This run uses the IHP SG13G2 PDK with a modified .lib file. The gates' delay, capacitance and power values were changed, so the results differ from those of the original IHP SG13G2. The other PDK files (.lef, .gds, wire RC) are unchanged.

## config.mk

```make
export PLATFORM = ihp-sg13g2
export DESIGN_NAME = rob_retire
export DESIGN_NICKNAME = d
export VERILOG_FILES = /design/src/rtl/rob_retire_pkg.sv /design/src/rtl/rob_head_scan.sv /design/src/rtl/rob_retire.sv
export SDC_FILE = /design/constraint.sdc
export NUM_CORES = 1
export LEC_CHECK = 0
export BUFFER_PORTS_ARGS = -buffer_cell sg13g2_buf_2
export CELL_PAD_IN_SITES_DETAIL_PLACEMENT = 0
export CELL_PAD_IN_SITES_GLOBAL_PLACEMENT = 1
export CORE_MARGIN = 20
export CORE_UTILIZATION = 35
export DETAILED_ROUTE_END_ITERATION = 10
export LIB_FILES = /design/modified/sg13g2_stdcell_typ_1p20V_25C.lib
export PLACE_DENSITY = 0.66
export REMOVE_ABC_BUFFERS = 1
export SYNTH_ARGS = -nofsm -noshare
export SYNTH_HDL_FRONTEND = slang
export SYNTH_SLANG_ARGS = --single-unit
export TNS_END_PERCENT = 5
```

## constraint.sdc

```tcl
create_clock -name clk -period 5.1 [get_ports clk]
set_input_delay 0 -clock clk [delete_from_list [all_inputs] [get_ports clk]]
set_output_delay 0 -clock clk [all_outputs]
set_load 0.02 [all_outputs]
```

## src/rtl/rob_retire_pkg.sv

```systemverilog
// Shared constants and types for the reorder buffer / retire slice.
// Physical-register alias width is inherited from the rename stage.
package rob_retire_pkg;
  localparam int PR_ADDR_W = 5;
  localparam int ROB_DEPTH = 32;
  localparam int ROB_IDX_W = 5;
  localparam int RETIRE_W  = 3;
  localparam int ALIAS_W   = 2 * PR_ADDR_W;

  typedef logic [ALIAS_W-1:0] alias_pair_t;
endpackage

```

## src/rtl/rob_head_scan.sv

```systemverilog
// Combinational retire scan: counts contiguous valid+done entries from head,
// capped at RET_W, and reports the candidate retiree indices (wrapping).
module rob_head_scan
  import rob_retire_pkg::*;
#(
  parameter int DEPTH = ROB_DEPTH,
  parameter int IDX_W = ROB_IDX_W,
  parameter int RET_W = RETIRE_W
) (
  input  logic [DEPTH-1:0]       valid_i,
  input  logic [DEPTH-1:0]       done_i,
  input  logic [IDX_W-1:0]       head_i,
  output logic [1:0]             k_o,
  output logic [RET_W*IDX_W-1:0] idx_o
);

  logic run_s;

  // Stop counting at the first entry that is not ready to retire.
  always_comb begin
    k_o   = 2'd0;
    idx_o = '0;
    run_s = 1'b1;
    for (int r = 0; r < RET_W; r++) begin
      idx_o[r*IDX_W +: IDX_W] = head_i + IDX_W'(r);
      if (run_s && valid_i[idx_o[r*IDX_W +: IDX_W]] && done_i[idx_o[r*IDX_W +: IDX_W]]) begin
        k_o = k_o + 2'd1;
      end else begin
        run_s = 1'b0;
      end
    end
  end

endmodule

```

## src/rtl/rob_retire.sv

```systemverilog
// Reorder buffer with in-order retire: hands out ROB indices to the renamer,
// tracks completion, and returns retired old aliases to the free pool.
module rob_retire
  import rob_retire_pkg::*;
#(
  parameter int WIDTH = 4,
  parameter int DEPTH = ROB_DEPTH,
  parameter int IDX_W = ROB_IDX_W
) (
  input  logic                          clk,
  input  logic                          rst,
  output logic [WIDTH*IDX_W-1:0]        rob_entries_out,
  output logic                          alloc_ready,
  input  logic                          alloc_valid,
  input  logic [ALIAS_W*WIDTH-1:0]      alloc_old_aliases,
  input  logic [WIDTH-1:0]              cmplt_valid,
  input  logic [WIDTH*IDX_W-1:0]        cmplt_rob_idx,
  output logic [ALIAS_W*RETIRE_W-1:0]   cmplt_free_regs,
  output logic [1:0]                    retire_count,
  output logic [IDX_W:0]                rob_count,
  output logic                          alloc_drop
);

  localparam logic [IDX_W:0] ALLOC_LIMIT = (IDX_W+1)'(DEPTH - WIDTH);

  logic [IDX_W-1:0]            head_q, head_d, tail_q, tail_d;
  logic [IDX_W:0]              count_q, count_d;
  logic [DEPTH-1:0]            valid_q, valid_d, done_q, done_d;
  alias_pair_t                 alias_q [DEPTH];
  logic [ALIAS_W*RETIRE_W-1:0] free_q, free_d;
  logic [1:0]                  ret_cnt_q;
  logic                        drop_q;
  logic [1:0]                  k_s;
  logic [RETIRE_W*IDX_W-1:0]   ret_idx_s;
  logic                        alloc_fire_s;

  // Readiness uses the pre-retire count so freed slots are never reused in the same cycle.
  assign alloc_ready     = (count_q <= ALLOC_LIMIT);
  assign alloc_fire_s    = alloc_valid && alloc_ready;
  assign cmplt_free_regs = free_q;
  assign retire_count    = ret_cnt_q;
  assign rob_count       = count_q;
  assign alloc_drop      = drop_q;

  always_comb begin
    rob_entries_out = '0;
    for (int i = 0; i < WIDTH; i++) begin
      rob_entries_out[i*IDX_W +: IDX_W] = tail_q + IDX_W'(WIDTH - 1 - i);
    end
  end

  rob_head_scan #(.DEPTH(DEPTH), .IDX_W(IDX_W), .RET_W(RETIRE_W)) u_scan (
    .valid_i (valid_q),
    .done_i  (done_q),
    .head_i  (head_q),
    .k_o     (k_s),
    .idx_o   (ret_idx_s)
  );

  // Next state: completion first, then allocation, then retire clears (retire wins).
  always_comb begin
    valid_d = valid_q;
    done_d  = done_q;
    free_d  = '0;
    for (int l = 0; l < WIDTH; l++) begin
      if (cmplt_valid[l] && valid_q[cmplt_rob_idx[l*IDX_W +: IDX_W]]) begin
        done_d[cmplt_rob_idx[l*IDX_W +: IDX_W]] = 1'b1;
      end else begin
        done_d = done_d;
      end
    end
    if (alloc_fire_s) begin
      for (int i = 0; i < WIDTH; i++) begin
        valid_d[tail_q + IDX_W'(WIDTH - 1 - i)] = 1'b1;
        done_d[tail_q + IDX_W'(WIDTH - 1 - i)]  = 1'b0;
      end
      tail_d = tail_q + IDX_W'(WIDTH);
    end else begin
      tail_d = tail_q;
    end
    for (int r = 0; r < RETIRE_W; r++) begin
      if (2'(r) < k_s) begin
        valid_d[ret_idx_s[r*IDX_W +: IDX_W]]  = 1'b0;
        done_d[ret_idx_s[r*IDX_W +: IDX_W]]   = 1'b0;
        free_d[r*ALIAS_W +: ALIAS_W] = alias_q[ret_idx_s[r*IDX_W +: IDX_W]];
      end else begin
        free_d[r*ALIAS_W +: ALIAS_W] = '0;
      end
    end
    head_d  = head_q + IDX_W'(k_s);
    count_d = count_q - (IDX_W+1)'(k_s);
    if (alloc_fire_s) begin
      count_d = count_d + (IDX_W+1)'(WIDTH);
    end else begin
      count_d = count_d;
    end
  end

  always_ff @(posedge clk) begin
    if (rst) begin
      head_q    <= '0;
      tail_q    <= '0;
      count_q   <= '0;
      valid_q   <= '0;
      done_q    <= '0;
      free_q    <= '0;
      ret_cnt_q <= 2'd0;
      drop_q    <= 1'b0;
    end else begin
      head_q    <= head_d;
      tail_q    <= tail_d;
      count_q   <= count_d;
      valid_q   <= valid_d;
      done_q    <= done_d;
      free_q    <= free_d;
      ret_cnt_q <= k_s;
      drop_q    <= alloc_valid && !alloc_ready;
    end
  end

  // Alias payload needs no reset: it is only read behind a valid bit.
  always_ff @(posedge clk) begin
    if (!rst && alloc_fire_s) begin
      for (int i = 0; i < WIDTH; i++) begin
        alias_q[tail_q + IDX_W'(WIDTH - 1 - i)] <= alloc_old_aliases[i*ALIAS_W +: ALIAS_W];
      end
    end
  end

endmodule

```

## ihp-sg13g2_excerpts/config.mk

```make
# From ihp-sg13g2/config.mk (excerpt)
# The design's config.mk overrides what is set with ?=.
export DONT_USE_CELLS += \
sg13g2_lgcp_1 \
sg13g2_sighold \
sg13g2_slgcp_1 \
sg13g2_dfrbp_2
export CORE_MARGIN ?= 17.5
export PLACE_DENSITY ?= 0.65
export MIN_ROUTING_LAYER    ?= Metal2
export MAX_ROUTING_LAYER    ?= Metal5
```

## ihp-sg13g2_excerpts/tech.lef

```lef
# From ihp-sg13g2/lef/sg13g2_tech.lef (excerpt)
LAYER Metal2
  TYPE ROUTING ;
  DIRECTION VERTICAL ;
  PITCH 0.48 ;
  WIDTH 0.20 ;
END Metal2
LAYER Metal3
  TYPE ROUTING ;
  DIRECTION HORIZONTAL ;
  PITCH 0.42 ;
  WIDTH 0.20 ;
END Metal3
LAYER Metal4
  TYPE ROUTING ;
  DIRECTION VERTICAL ;
  PITCH 0.48 ;
  WIDTH 0.20 ;
END Metal4
LAYER Metal5
  TYPE ROUTING ;
  DIRECTION HORIZONTAL ;
  PITCH 0.42 ;
  WIDTH 0.20 ;
END Metal5
# From ihp-sg13g2/lef/sg13g2_stdcell.lef (excerpt)
SITE CoreSite
  CLASS CORE ;
  SIZE 0.48 BY 3.78 ;
END CoreSite
```

## ihp-sg13g2_excerpts/setRC.tcl

```tcl
# From ihp-sg13g2/setRC.tcl (excerpt)
# Resistance in kohm and capacitance in pF, per um of wire. Final timing uses extracted values instead.
set_layer_rc -layer Metal2 -resistance 2.53519E-03 -capacitance 1.69121E-04
set_layer_rc -layer Metal3 -resistance 1.54329E-03 -capacitance 1.82832E-04
set_layer_rc -layer Metal4 -resistance 6.31424E-04 -capacitance 1.66454E-04
set_layer_rc -layer Metal5 -resistance 6.84051E-04 -capacitance 8.57431E-05
set_wire_rc -signal -resistance 2.07259E-03 -capacitance 1.73072E-04
set_wire_rc -clock -resistance 2.48603E-03 -capacitance 1.44812E-04
```

## ihp-sg13g2_excerpts/modified/cells.lib

```liberty
/* modified .lib: these are not the original PDK's values */
/* An excerpt, not the whole library; the values are the modified ones that the flow read. Cells:
   for some kinds of gate, the type with the most total area after synthesis of the first run. Some
   cells of the worst setup path after synthesis of the first run are included. Delay tables are
   given for some arcs of that path, cut to the rows and columns near its slews and loads. Of an
   arc's conditions, only those that set its delay on the path are kept. Further tables are
   examples, with their first few index points only. Other cells, attributes and tables are omitted.
   */
/* /design/modified/sg13g2_stdcell_typ_1p20V_25C.lib (modified) */
library (sg13g2_stdcell_typ_1p20V_25C) {
  delay_model : table_lookup;
  capacitive_load_unit (1,pf);
  leakage_power_unit : "1pW";
  time_unit : "1ns";
  voltage_unit : "1V";
  input_threshold_pct_fall : 50;
  input_threshold_pct_rise : 50;
  nom_voltage : 1.2;
  output_threshold_pct_fall : 50;
  output_threshold_pct_rise : 50;
  slew_lower_threshold_pct_fall : 20;
  slew_lower_threshold_pct_rise : 20;
  slew_upper_threshold_pct_fall : 80;
  slew_upper_threshold_pct_rise : 80;
  power_lut_template (POWER_7x7ds1) {
    variable_1 : input_transition_time;
    variable_2 : total_output_net_capacitance;
  }
  lu_table_template (TIMING_DELAY_7x7ds1) {
    variable_1 : input_net_transition;
    variable_2 : total_output_net_capacitance;
  }
  power_lut_template (passive_POWER_7x1ds1) {
    variable_1 : input_transition_time;
  }
  cell (sg13g2_a21oi_1) {
    area : 9.072;
    cell_leakage_power : 87.0025;
    pin (Y) {
      direction : "output";
      function : "!((A1*A2)+B1)";
    }
    pin (A1) {
      direction : "input";
      capacitance : 0.00349615;
    }
    pin (A2) {
      direction : "input";
      capacitance : 0.00353741;
    }
    pin (B1) {
      direction : "input";
      capacitance : 0.00333882;
    }
  }
  cell (sg13g2_a221oi_1) {
    area : 14.5152;
    pin (Y) {
      direction : "output";
      function : "!((A1*A2)+(B1*B2)+C1)";
      timing () {
        related_pin : "A2";
        timing_sense : negative_unate;
        timing_type : combinational;
        when : "(A1 * B1 * !B2 * !C1)";
        cell_rise (TIMING_DELAY_7x7ds1) {
          index_1 ("0.0186, 0.0966, 0.174");
          index_2 ("0.001, 0.0234");
          values ( \
            "0.175559, 0.471053", \
            "0.220354, 0.517708", \
            "0.250786, 0.552369" \
          );
        }
      }
    }
    pin (A1) {
      direction : "input";
      capacitance : 0.0034412;
    }
    pin (A2) {
      direction : "input";
      capacitance : 0.00348287;
    }
    pin (B1) {
      direction : "input";
      capacitance : 0.00339245;
    }
    pin (B2) {
      direction : "input";
      capacitance : 0.00350388;
    }
    pin (C1) {
      direction : "input";
      capacitance : 0.00331284;
    }
  }
  cell (sg13g2_and2_1) {
    area : 9.072;
    cell_leakage_power : 83.9421;
    pin (X) {
      direction : "output";
      function : "(A*B)";
      timing () {
        related_pin : "B";
        timing_sense : positive_unate;
        timing_type : combinational;
        cell_fall (TIMING_DELAY_7x7ds1) {
          index_1 ("0.0186, 0.0966, 0.174");
          index_2 ("0.001, 0.0234, 0.039");
          values ( \
            "0.0737338, 0.141558, 0.183622", \
            "0.116839, 0.18602, 0.228257", \
            "0.145034, 0.215833, 0.258214" \
          );
        }
      }
    }
    pin (A) {
      direction : "input";
      capacitance : 0.00266969;
    }
    pin (B) {
      direction : "input";
      capacitance : 0.00266293;
    }
  }
  cell (sg13g2_buf_1) {
    area : 7.2576;
    cell_leakage_power : 72.8092;
    pin (X) {
      direction : "output";
      function : "A";
      internal_power () {
        related_pin : "A";
        rise_power (POWER_7x7ds1) {
          index_1 ("0.0186, 0.0966");
          index_2 ("0.001, 0.0234");
          values ( \
            "0.00480011, 0.00514451", \
            "0.00457216, 0.00485445" \
          );
        }
      }
    }
    pin (A) {
      direction : "input";
      capacitance : 0.00301031;
    }
  }
  cell (sg13g2_buf_2) {
    area : 9.072;
    pin (X) {
      direction : "output";
      function : "A";
      timing () {
        related_pin : "A";
        timing_sense : positive_unate;
        timing_type : combinational;
        cell_rise (TIMING_DELAY_7x7ds1) {
          index_1 ("0.0186, 0.0966");
          index_2 ("0.001, 0.0468");
          values ( \
            "0.0644785, 0.145132", \
            "0.107535, 0.189431" \
          );
        }
      }
    }
    pin (A) {
      direction : "input";
      capacitance : 0.00348362;
    }
  }
  cell (sg13g2_dfrbpq_1) {
    area : 48.9888;
    cell_leakage_power : 270.573;
    pin (Q) {
      direction : "output";
      function : "IQ";
      timing () {
        related_pin : "CLK";
        timing_sense : non_unate;
        timing_type : rising_edge;
        cell_rise (TIMING_DELAY_7x7ds1) {
          index_1 ("0.0186, 0.0966");
          index_2 ("0.001, 0.0234, 0.039");
          values ( \
            "0.201642, 0.285807, 0.341685", \
            "0.250109, 0.335016, 0.391043" \
          );
        }
      }
    }
    pin (CLK) {
      direction : "input";
      capacitance : 0.00304665;
      internal_power () {
        rise_power (passive_POWER_7x1ds1) {
          index_1 ("0.0186, 0.0966");
          values ( \
            "0.00961072, 0.00927463" \
          );
        }
      }
    }
    pin (D) {
      direction : "input";
      capacitance : 0.00156158;
    }
    pin (RESET_B) {
      direction : "input";
      capacitance : 0.00559533;
    }
    ff (IQ,IQN) {
      clear : "RESET_B'";
      clocked_on : "CLK";
      next_state : "D";
    }
  }
  cell (sg13g2_inv_1) {
    area : 5.4432;
    cell_leakage_power : 33.3917;
    pin (Y) {
      direction : "output";
      function : "!(A)";
      timing () {
        related_pin : "A";
        timing_sense : negative_unate;
        timing_type : combinational;
        cell_rise (TIMING_DELAY_7x7ds1) {
          index_1 ("0.0186, 0.0966");
          index_2 ("0.001, 0.0234, 0.039");
          values ( \
            "0.0213873, 0.0882928, 0.133262", \
            "0.0414267, 0.132474, 0.179236" \
          );
        }
      }
    }
    pin (A) {
      direction : "input";
      capacitance : 0.00341227;
    }
  }
  cell (sg13g2_mux4_1) {
    area : 38.1024;
    cell_leakage_power : 255.736;
    pin (X) {
      direction : "output";
      function : "(A0*(!S0*!S1))+(A1*(S0*!S1))+(A2*(!S0*S1))+(A3*(S0*S1))";
      timing () {
        related_pin : "S0";
        timing_sense : negative_unate;
        timing_type : combinational;
        when : "(A2 * !A3 * S1)";
        cell_fall (TIMING_DELAY_7x7ds1) {
          index_1 ("0.0966, 0.174, 0.3294");
          index_2 ("0.001, 0.0234, 0.039");
          values ( \
            "0.269592, 0.362516, 0.4089", \
            "0.298638, 0.39146, 0.43734", \
            "0.341375, 0.433978, 0.479672" \
          );
        }
      }
      internal_power () {
        related_pin : "S1";
        rise_power (POWER_7x7ds1) {
          index_1 ("0.0186, 0.0966");
          index_2 ("0.001, 0.0234");
          values ( \
            "0.00914686, 0.00951487", \
            "0.00950774, 0.00995349" \
          );
        }
      }
    }
    pin (A0) {
      direction : "input";
      capacitance : 0.00303282;
    }
    pin (A1) {
      direction : "input";
      capacitance : 0.00300812;
    }
    pin (A2) {
      direction : "input";
      capacitance : 0.00303134;
    }
    pin (A3) {
      direction : "input";
      capacitance : 0.00309866;
    }
    pin (S0) {
      direction : "input";
      capacitance : 0.00899117;
    }
    pin (S1) {
      direction : "input";
      capacitance : 0.00546967;
    }
  }
  cell (sg13g2_nand2_1) {
    area : 7.2576;
    cell_leakage_power : 63.3716;
    pin (Y) {
      direction : "output";
      function : "!(A*B)";
    }
    pin (A) {
      direction : "input";
      capacitance : 0.00380943;
    }
    pin (B) {
      direction : "input";
      capacitance : 0.00393112;
    }
  }
  cell (sg13g2_nand4_1) {
    area : 10.8864;
    pin (Y) {
      direction : "output";
      function : "!(A*B*C*D)";
      timing () {
        related_pin : "C";
        timing_sense : negative_unate;
        timing_type : combinational;
        cell_fall (TIMING_DELAY_7x7ds1) {
          index_1 ("0.0186, 0.0966");
          index_2 ("0.001, 0.0234");
          values ( \
            "0.102155, 0.331677", \
            "0.135244, 0.370362" \
          );
        }
      }
    }
    pin (A) {
      direction : "input";
      capacitance : 0.00378976;
    }
    pin (B) {
      direction : "input";
      capacitance : 0.00397365;
    }
    pin (C) {
      direction : "input";
      capacitance : 0.00399837;
    }
    pin (D) {
      direction : "input";
      capacitance : 0.00395913;
    }
  }
  cell (sg13g2_nor2_1) {
    area : 7.2576;
    cell_leakage_power : 82.0943;
    pin (Y) {
      direction : "output";
      function : "!(A+B)";
      timing () {
        related_pin : "A";
        timing_sense : negative_unate;
        timing_type : combinational;
        cell_rise (TIMING_DELAY_7x7ds1) {
          index_1 ("0.0186, 0.0966");
          index_2 ("0.001, 0.0234");
          values ( \
            "0.050757, 0.20923", \
            "0.0793888, 0.246888" \
          );
        }
      }
    }
    pin (A) {
      direction : "input";
      capacitance : 0.00434817;
    }
    pin (B) {
      direction : "input";
      capacitance : 0.00417426;
    }
  }
  cell (sg13g2_o21ai_1) {
    area : 9.072;
    cell_leakage_power : 79.7832;
    pin (Y) {
      direction : "output";
      function : "!((A1+A2)*B1)";
      timing () {
        related_pin : "A1";
        timing_sense : negative_unate;
        timing_type : combinational;
        cell_fall (TIMING_DELAY_7x7ds1) {
          index_1 ("0.0186, 0.0966");
          index_2 ("0.001, 0.0234");
          values ( \
            "0.0556112, 0.169661", \
            "0.0878546, 0.211866" \
          );
        }
      }
    }
    pin (A1) {
      direction : "input";
      capacitance : 0.00374242;
    }
    pin (A2) {
      direction : "input";
      capacitance : 0.00370807;
    }
    pin (B1) {
      direction : "input";
      capacitance : 0.00356269;
    }
  }
  cell (sg13g2_or2_1) {
    area : 9.072;
    cell_leakage_power : 80.4265;
    pin (X) {
      direction : "output";
      function : "(A+B)";
      timing () {
        related_pin : "A";
        timing_sense : positive_unate;
        timing_type : combinational;
        cell_rise (TIMING_DELAY_7x7ds1) {
          index_1 ("0.0186, 0.0966, 0.174");
          index_2 ("0.001, 0.0234, 0.039");
          values ( \
            "0.0670764, 0.145586, 0.197271", \
            "0.111301, 0.190433, 0.242182", \
            "0.139821, 0.219988, 0.271688" \
          );
        }
      }
    }
    pin (A) {
      direction : "input";
      capacitance : 0.00325875;
    }
    pin (B) {
      direction : "input";
      capacitance : 0.0030322;
    }
  }
  cell (sg13g2_tiehi) {
    area : 7.2576;
    cell_leakage_power : 51.0982;
    pin (L_HI) {
      direction : "output";
      function : "1";
    }
  }
  cell (sg13g2_xnor2_1) {
    area : 14.5152;
    cell_leakage_power : 107.122;
    pin (Y) {
      direction : "output";
      function : "!(A^B)";
      timing () {
        related_pin : "B";
        timing_sense : non_unate;
        timing_type : combinational;
        cell_rise (TIMING_DELAY_7x7ds1) {
          index_1 ("0.0966, 0.174, 0.3294");
          index_2 ("0.001, 0.0234, 0.039");
          values ( \
            "0.069404, 0.198925, 0.282013", \
            "0.0857321, 0.230457, 0.314437", \
            "0.107831, 0.285658, 0.37739" \
          );
        }
      }
    }
    pin (A) {
      direction : "input";
      capacitance : 0.00680237;
    }
    pin (B) {
      direction : "input";
      capacitance : 0.00615686;
    }
  }
}
```

The following results are with the modified .lib, not the original.
======== Cells and area after synthesis of the first run, for the excerpt's cell types ========
cells by type
  library cell      count  total area (um^2)
  dfrbpq_1          431    21114.2
  mux4_1            297    11316.4
  buf_1             223    1618.4
  nand2_1           135    979.8
  nor2_1            130    943.5
  o21ai_1           91     825.6
  a21oi_1           84     762.0
  a221oi_1          44     638.7
  buf_2             67     607.8
  and2_1            31     281.2
  inv_1             35     190.5
  xnor2_1           13     188.7
  or2_1             12     108.9
  nand4_1           5      54.4
  tiehi             1      7.3
  other types (26)  650    9900.1
  all cells         2249   49537.5

======== Worst setup path after synthesis of the first run, arc by arc ========
OpenSTA, ideal clock, no wires.
start of the path
  kind .................................... register -> register
  clock arrival at the launching flip-flop .. 0.0000 ns
arcs
  library cell  timing arc  edge in and out  slew at the input (ns)  load (pF)  cell delay (ns)  arrival at the output (ns)
  dfrbpq_1      CLK->Q      rise->rise       0.0000                  0.0116     0.2298           0.2298
  buf_8         A->X        rise->rise       0.0745                  0.0461     0.1160           0.3457
  nand4_1       C->Y        rise->fall       0.0442                  0.0166     0.2741           0.6198
  xnor2_1       B->Y        fall->rise       0.2771                  0.0256     0.2800           0.8998
  mux4_1        S0->X       rise->fall       0.2481                  0.0026     0.3257           1.2254
  and2_1        B->X        fall->fall       0.0473                  0.0035     0.0972           1.3226
  o21ai_1       A2->Y       fall->rise       0.0281                  0.0035     0.0961           1.4187
  buf_2         A->X        rise->rise       0.0924                  0.0229     0.1444           1.5632
  buf_8         A->X        rise->rise       0.0686                  0.0515     0.1151           1.6782
  o21ai_1       A1->Y       rise->fall       0.0468                  0.0030     0.0777           1.7559
  a21o_1        B1->X       fall->fall       0.0489                  0.0113     0.1961           1.9520
  and2_1        B->X        fall->fall       0.0766                  0.0047     0.1172           2.0692
  buf_4         A->X        fall->fall       0.0373                  0.0208     0.0979           2.1672
  a221oi_1      A2->Y       fall->rise       0.0360                  0.0016     0.1928           2.3600
end of the path
  arrival time ............................ 2.3600 ns
  data required time ...................... 4.9015 ns
  slack ................................... 2.5415 ns

The following results are with the modified .lib, not the original.
==> results.md, run 1 <==
* Clock-pin slew on the worst setup and hold paths at roughly 0.030 ns
* Die area at approximately 0.17 mm²
* Synth Area per Inst at ~22 µm²
* Post-route DRC at 0
* Crit end category: register
* RSZ-0062 raised after global routing: false
* First-pass GRT wire length at about 170000 µm
* Post-synthesis sequential area ratio at 0.426
* Routed vias/inst at 6.94
* Max Cap Viol at 0
* # nets final at 2898
* Pre-Repair DR Iteration Count at 5
* Inst Count DP at roughly 2700
* Worst Hold Depth at 5
* CP startpoint kind: register
* Core Area at between 0.1 and 0.15 mm²
* Slew headroom at 0.536
* FF-to-FF path depth at 13
* Status: complete, no violations
* Boundary pin count at between 100 and 150
* Total negative slack at 0 ns
* Initial antenna violation count at 0
* CP Data Required Time at ~5.3 ns
* Top post-synthesis cells by area: dfrbpq_1, mux4_1, mux2_1
* Share of cells above drive strength 1 at 0.0798
* Diodes inserted at 0
* Die Y at around 420 µm
* Finish-stage setup viols at 0
* Synth warn at 1
* Final ANT Viol Nets at 0
* Tightest Hold Check Type: input pin to register
* Largest net degree at the start of global routing at 9
* Final HPWL from detailed placement at approximately 93000 µm
* Root Driver: buf_16
* CTS Buf Count at 63
* Worst-Skew Late Latency at approximately 0.39 ns
* Power per cell area at between 150 and 200 mW/mm²
* Htree depth at 3
* Final slew viol count at 0
* Unique masters post-synth at 41
* Fin. Hold Viols at 0
* CP arrival at around 4.3 ns
* Max-fanout violation count at 0
* Wl on Metal2 at 61400 µm
* IO buf count at between 100 and 150
* DR top layer: Metal5
* Fin crit share at 0.812
* Post-synth top area cell: dfrbpq_1
* Mapped Area at 0.0495 mm²
* Tap cells at 0
* Max Fclk at between 200 and 250 MHz
* Initial Utilization at 0.356
* Critical path type: register to register
* FF+latch count, synth at 431
* Chip width at around 420 µm
* Lkg Pwr at between 4000 and 5000 nW
* WL per Instance at approximately 42 µm
* Max clock buf depth at 3
* DRT iter0 DRCs at about 1200
* Fin crit period at just over 4 ns
* GRT Overall Usage at 0.0878
* Number of global-route vias before repair at roughly 20000
* Sink Count at approximately 430
* Syn Inst Count at ~2200
* Design area at 0.0566 mm²
* Synth top area share at 0.426
* Routed WL at 120000 µm
* Post-CTS setup buffers at 0
* Power Total at roughly 8.6 mW
* CTS tree: done
* Area grow syn2layout at 14.2%
* Worst Tran Pin Value at 1.16 ns
* GRT overflow at 0
* CP Max Fanout at 8
* Clock Skews at around 0.013 ns
* Hold_ws at between 0.1 and 0.15 ns
* Metal3 WL at 54000 µm
* DR WL Metal4 at approximately 4400 µm
* Finished Layout Cells at 2832
* Maximum vdd drop at around 0.0044 V
* GPL Wtd Cong at approximately 0.52
* Vias at a little under 20000
* Site row count at ~100
* Post-DP Area at roughly 0.053 mm²
==> cells in the mapped netlist <==
cell type and instances:
tielo 1, buf_2 67, xor2_1 3, inv_2 3, inv_1 35, nand4_1 5
inv_4 1, nand2b_2 4, buf_4 7, or2_1 12, a21oi_2 6, nand2_1 135
a22oi_1 29, buf_1 223, and4_1 5, or4_1 2, nor2b_1 22, a221oi_1 44
tiehi 1, dfrbpq_1 431, nor3_1 37, nand2b_1 36, xnor2_1 13, a21oi_1 84
buf_8 8, and2_1 31, nand3b_1 17, mux4_1 297, or3_1 7, and2_2 1
nor4_2 3, mux2_1 375, nand2_2 1, o21ai_1 91, nor3_2 8, nor2_2 7
nor2_1 130, and3_1 9, nor4_1 17, a21o_1 8, nand3_1 33
==> layer usage <==
layer / up-vias / global-route usage
Metal1: 9764 / -
Metal2: 9343 / 0.209
Metal3: 533 / 0.144
Metal4: 16 / 0.00522
Metal5: - / 0
==> worst max-delay path: stages, from the launching register on <==
cell and delay [ns]:
dfrbpq_1 0.40, buf_2 0.24, buf_1 0.27, buf_1 0.29, buf_1 0.29, a21oi_1 0.20, mux4_1 0.25, and2_1 0.12
o21ai_1 0.37, buf_1 0.32, buf_1 0.31, nor2_1 0.15, nand2b_1 0.41, a221oi_1 0.31
==> cells in the final DEF, fill, tap and decap left out, types with 31 or more instances in the layout <==
cell type,instances
mux4_1,297
buf_1,216
buf_16,65
nor2_1,130
nor3_1,37
inv_1,36
nand2_1,135
nand3_1,33
tiehi,435
a221oi_1,44
o21ai_1,91
dlygate4sd3_1,42
a21oi_1,84
buf_2,127
mux2_1,375
nand2b_1,36
and2_1,31
dfrbpq_1,431
==> final timing paths <==
kind / startpoint / slack [ns] / endpoint
max: head_q[1]$_SDFF_PP0_ / 0.96 / done_q[1]$_SDFF_PP0_
min: cmplt_valid[2] / 0.12 / done_q[2]$_SDFF_PP0_
max reg2reg: head_q[1]$_SDFF_PP0_ / 0.96 / done_q[1]$_SDFF_PP0_
min reg2reg: alias_q[11][6]$_DFFE_PP_ / 0.42 / alias_q[11][6]$_DFFE_PP_
==> where the power goes <==
group / switching [mW] / internal, mW
logic: 0.377 / 0.732
clock network: 1.17 / 1.55
registers: 0.308 / 4.51
==> flip-flops by register name (all words and copies together), names as in the netlist <==
name             cells
retire_count         2
alias_q            320
tail_q               3
head_q               5
cmplt_free_regs     30
alloc_drop           1
valid_q             32
done_q              32
rob_count            6
==> metrics by stage <==
stage                     worst slack, ns  utilization
final                               0.957        0.406
after global routing                0.742        0.406
after CTS                            1.06        0.406
after global placement               1.11        0.380
after detailed placement             1.05        0.380
after floorplan                     -8.90            -
==> layout make-up <==
class,count,area [µm²]
timing repair buffer,385,3410
clock inverter,1,5.44
multi-input combinational,1472,25700
fill,8265,82700
inverter,39,223
sequential,431,21100
tie,439,3190
clock buffer,65,2950
==> cells by family after synthesis <==
family / Yosys count / share of synthesized area
xor+xnor: 16 / 0.00469
flops: 431 / 0.426
other cells: 2 / 0.000293
buf+inv: 344 / 0.0553
mux: 672 / 0.366
simple gates: 522 / 0.0926
compound gates: 262 / 0.0551
==> repair_timing <==
item	in CTS	in global routing
endpoints found under the hold margin	326	0
gates resized for setup	0	0
hold buffers	42	0
(Power assumes the default switching activity.)
==> run 2: changes to the inputs <==
- clock period: 5.1 -> 4 ns (I/O delays scaled with it)
The following results are with the modified .lib, not the original.
==> run 2 against run 1 <==
  * Final cell count increased by 0.67%
  * Sequential cell count is the same
  * Hold slack better by 0.011 ns
  * Utilization increased by 0.15 points
  * Setup slack worse by 0.69 ns
  * Global-route usage is essentially flat
  * First-iteration DRC count grew 1.5%
  * Critical path depth shrank 2
  * Clock skew down 0.0029 ns
  * Clock-buffer cell count stayed put
  * Via count is 1.2% higher
  * Die area is the same
  * Critical path type unchanged
  * Largest power group unchanged
==> results.md, run 2 (synthesized netlist as in run 1, its figures left out) <==
* Diodes inserted at 0
* Total negative slack at 0 ns
* Tightest Hold Check Type: input pin to register
* Reg2reg setup slack at approximately 0.27 ns
* Largest net degree at the start of global routing at 9
* Tap cells at 0
* Clock-pin slew on the worst setup and hold paths at ~0.030 ns
* Metal2 global-route usage at 0.209
* Share of cells above drive strength 1 at 0.0831
* Initial Utilization at 0.356
* Die area at approximately 0.17 mm²
* Worst-Skew Late Latency at a little under 0.4 ns
* Commonest non-fill, non-tap cell in the layout: tiehi
* Flop pwr share at 0.558
* Vias at 19900
* Routed WL at 120000 µm
* Post-CTS setup buffers at 0
* CP arrival at roughly 3.9 ns
* Final core area utilization at 0.408
* Final slew viol count at 0
* CP Data Required Time at roughly 4.2 ns
* Pre-Repair DR Iteration Count at 5
* Initial antenna violation count at 0
* Lkg Pwr at about 4600 nW
* Power per cell area at a little under 200 mW/mm²
* # resized after CTS at 0
* CTS Buf Count at between 60 and 70
* Critical path type: register to register
* DRT iter0 DRCs at roughly 1200
* WL per Instance at between 40 and 50 µm
* Inst Count DP at around 2700
* Finish-stage setup viols at 0
* Finished Layout Cells at between 2000 and 3000
* Fin crit period at 3.73 ns
* NetSw at approximately 2.4 mW
* Root Driver: buf_16
* Boundary pin count at ~130
* # nets final at just under 3000
* Leading registers by flop count: alias_q x320, done_q x32, valid_q x32
* Site row count at 98
* Combinational Power Share at 0.127
* Max-fanout violation count at 0
* GRT overflow at 0
* Die Y at between 400 and 500 µm
* CP Max Fanout at 8
* Clock network fraction of total power at 0.315
* Status: complete, no violations
* Maximum vdd drop at approximately 0.0062 V
* CP startpoint kind: register
* Chip width at ~420 µm
* Switching Fraction at 0.214
* Htree depth at 3
* IO buf count at approximately 120
* First-pass GRT wire length at between 150000 and 200000 µm
* CTS tree: done
* Core Area at around 0.14 mm²
* Metal3 GRT Util at 0.144
* Final HPWL from detailed placement at between 90000 and 100000 µm
* Clock Skews at ~0.010 ns
* Cts hold-fix bufs at between 40 and 50
* Fin crit share at 0.933
* Leading cell types in the layout, fill and taps excluded: tiehi, dfrbpq_1, mux2_1
* Crit end category: register
* # fillers at between 8000 and 9000
* GR peak layer: Metal2
* Fin. Hold Viols at 0
* Routed vias/inst at ~7
* Max Cap Viol at 0
* Number of global-route vias before repair at 20900
* Sink Count at 431
* Area grow syn2layout at 14.6%
* Max clock buf depth at 3
* GPL Wtd Cong at just over 0.5
* GRT Overall Usage at 0.0878
* Max Fclk at 268 MHz
* Post-route DRC at 0
* Top reg by flops: alias_q
* Slew headroom at 0.627
* Final ANT Viol Nets at 0
* Power Total at between 10 and 15 mW
* Internal power at around 8.7 mW
* RSZ-0062 raised after global routing: false
* GR Layer Usage Metal4 at 0.00367
* Largest register FFs at 320
* Worst Tran Pin Value at about 0.94 ns
-- run 2: path summary, 6_finish.rpt --
check | start | end | cells past startpoint
worst max-delay path | head_q[1]$_SDFF_PP0_ | valid_q[11]$_SDFF_PP0_ | 11
worst max register to register | head_q[1]$_SDFF_PP0_ | valid_q[11]$_SDFF_PP0_ | 11
worst min register to register | alias_q[18][6]$_DFFE_PP_ | alias_q[18][6]$_DFFE_PP_ | 1
worst min-delay path | cmplt_valid[2] | done_q[2]$_SDFF_PP0_ | 5
-- run 2: routing by layer --
metal	up-vias	wire length [µm]
Metal5	-	304
Metal4	29	4360
Metal2	9483	60700
Metal3	569	54300
Metal1	9809	-
-- run 2: metrics by stage --
step                      setup WS, ns  instance area (µm²)  hold WS [ns]
after floorplan                 -10.00                50200        0.0721
after global placement           0.412                53100         0.227
after detailed placement         0.326                53100         0.230
after CTS                        0.319                56800        0.0336
after global routing            0.0484                56800        0.0619
final                            0.267                56800         0.129
-- run 2: critical path: stages, from the launching register on --
cell and delay, ns:
dfrbpq_1 0.39, buf_2 0.29, buf_2 0.26, and2_1 0.21, xnor2_1 0.25, or3_1 0.20, nand3_1 0.12, o21ai_1 0.58
nor2_2 0.32, a21o_1 0.32, and2_1 0.28, a221oi_1 0.29
-- run 2: cell type report --
cell class	instances	area, µm²	area share
Clock buffer	65	2950	0.0519
Timing Repair Buffer	404	3610	0.0637
Clock inverter	1	5.44	0.0000959
Multi-Input combinational cell	1472	25700	0.452
Tie cell	439	3190	0.0561
Inverter	39	223	0.00393
Sequential cell	431	21100	0.372
-- run 2: power by group through the flow --
| stage | clock network [mW] | logic, mW | registers [mW] |
|---|---|---|---|
| after detailed placement | 0 | 1.36 | 6.19 |
| after CTS | 3.50 | 1.39 | 6.14 |
| after global routing | 3.66 | 1.49 | 6.20 |
| after floorplan | 0 | 1.13 | 6.04 |
| after global placement | 0 | 1.34 | 6.16 |
| final | 3.47 | 1.39 | 6.15 |
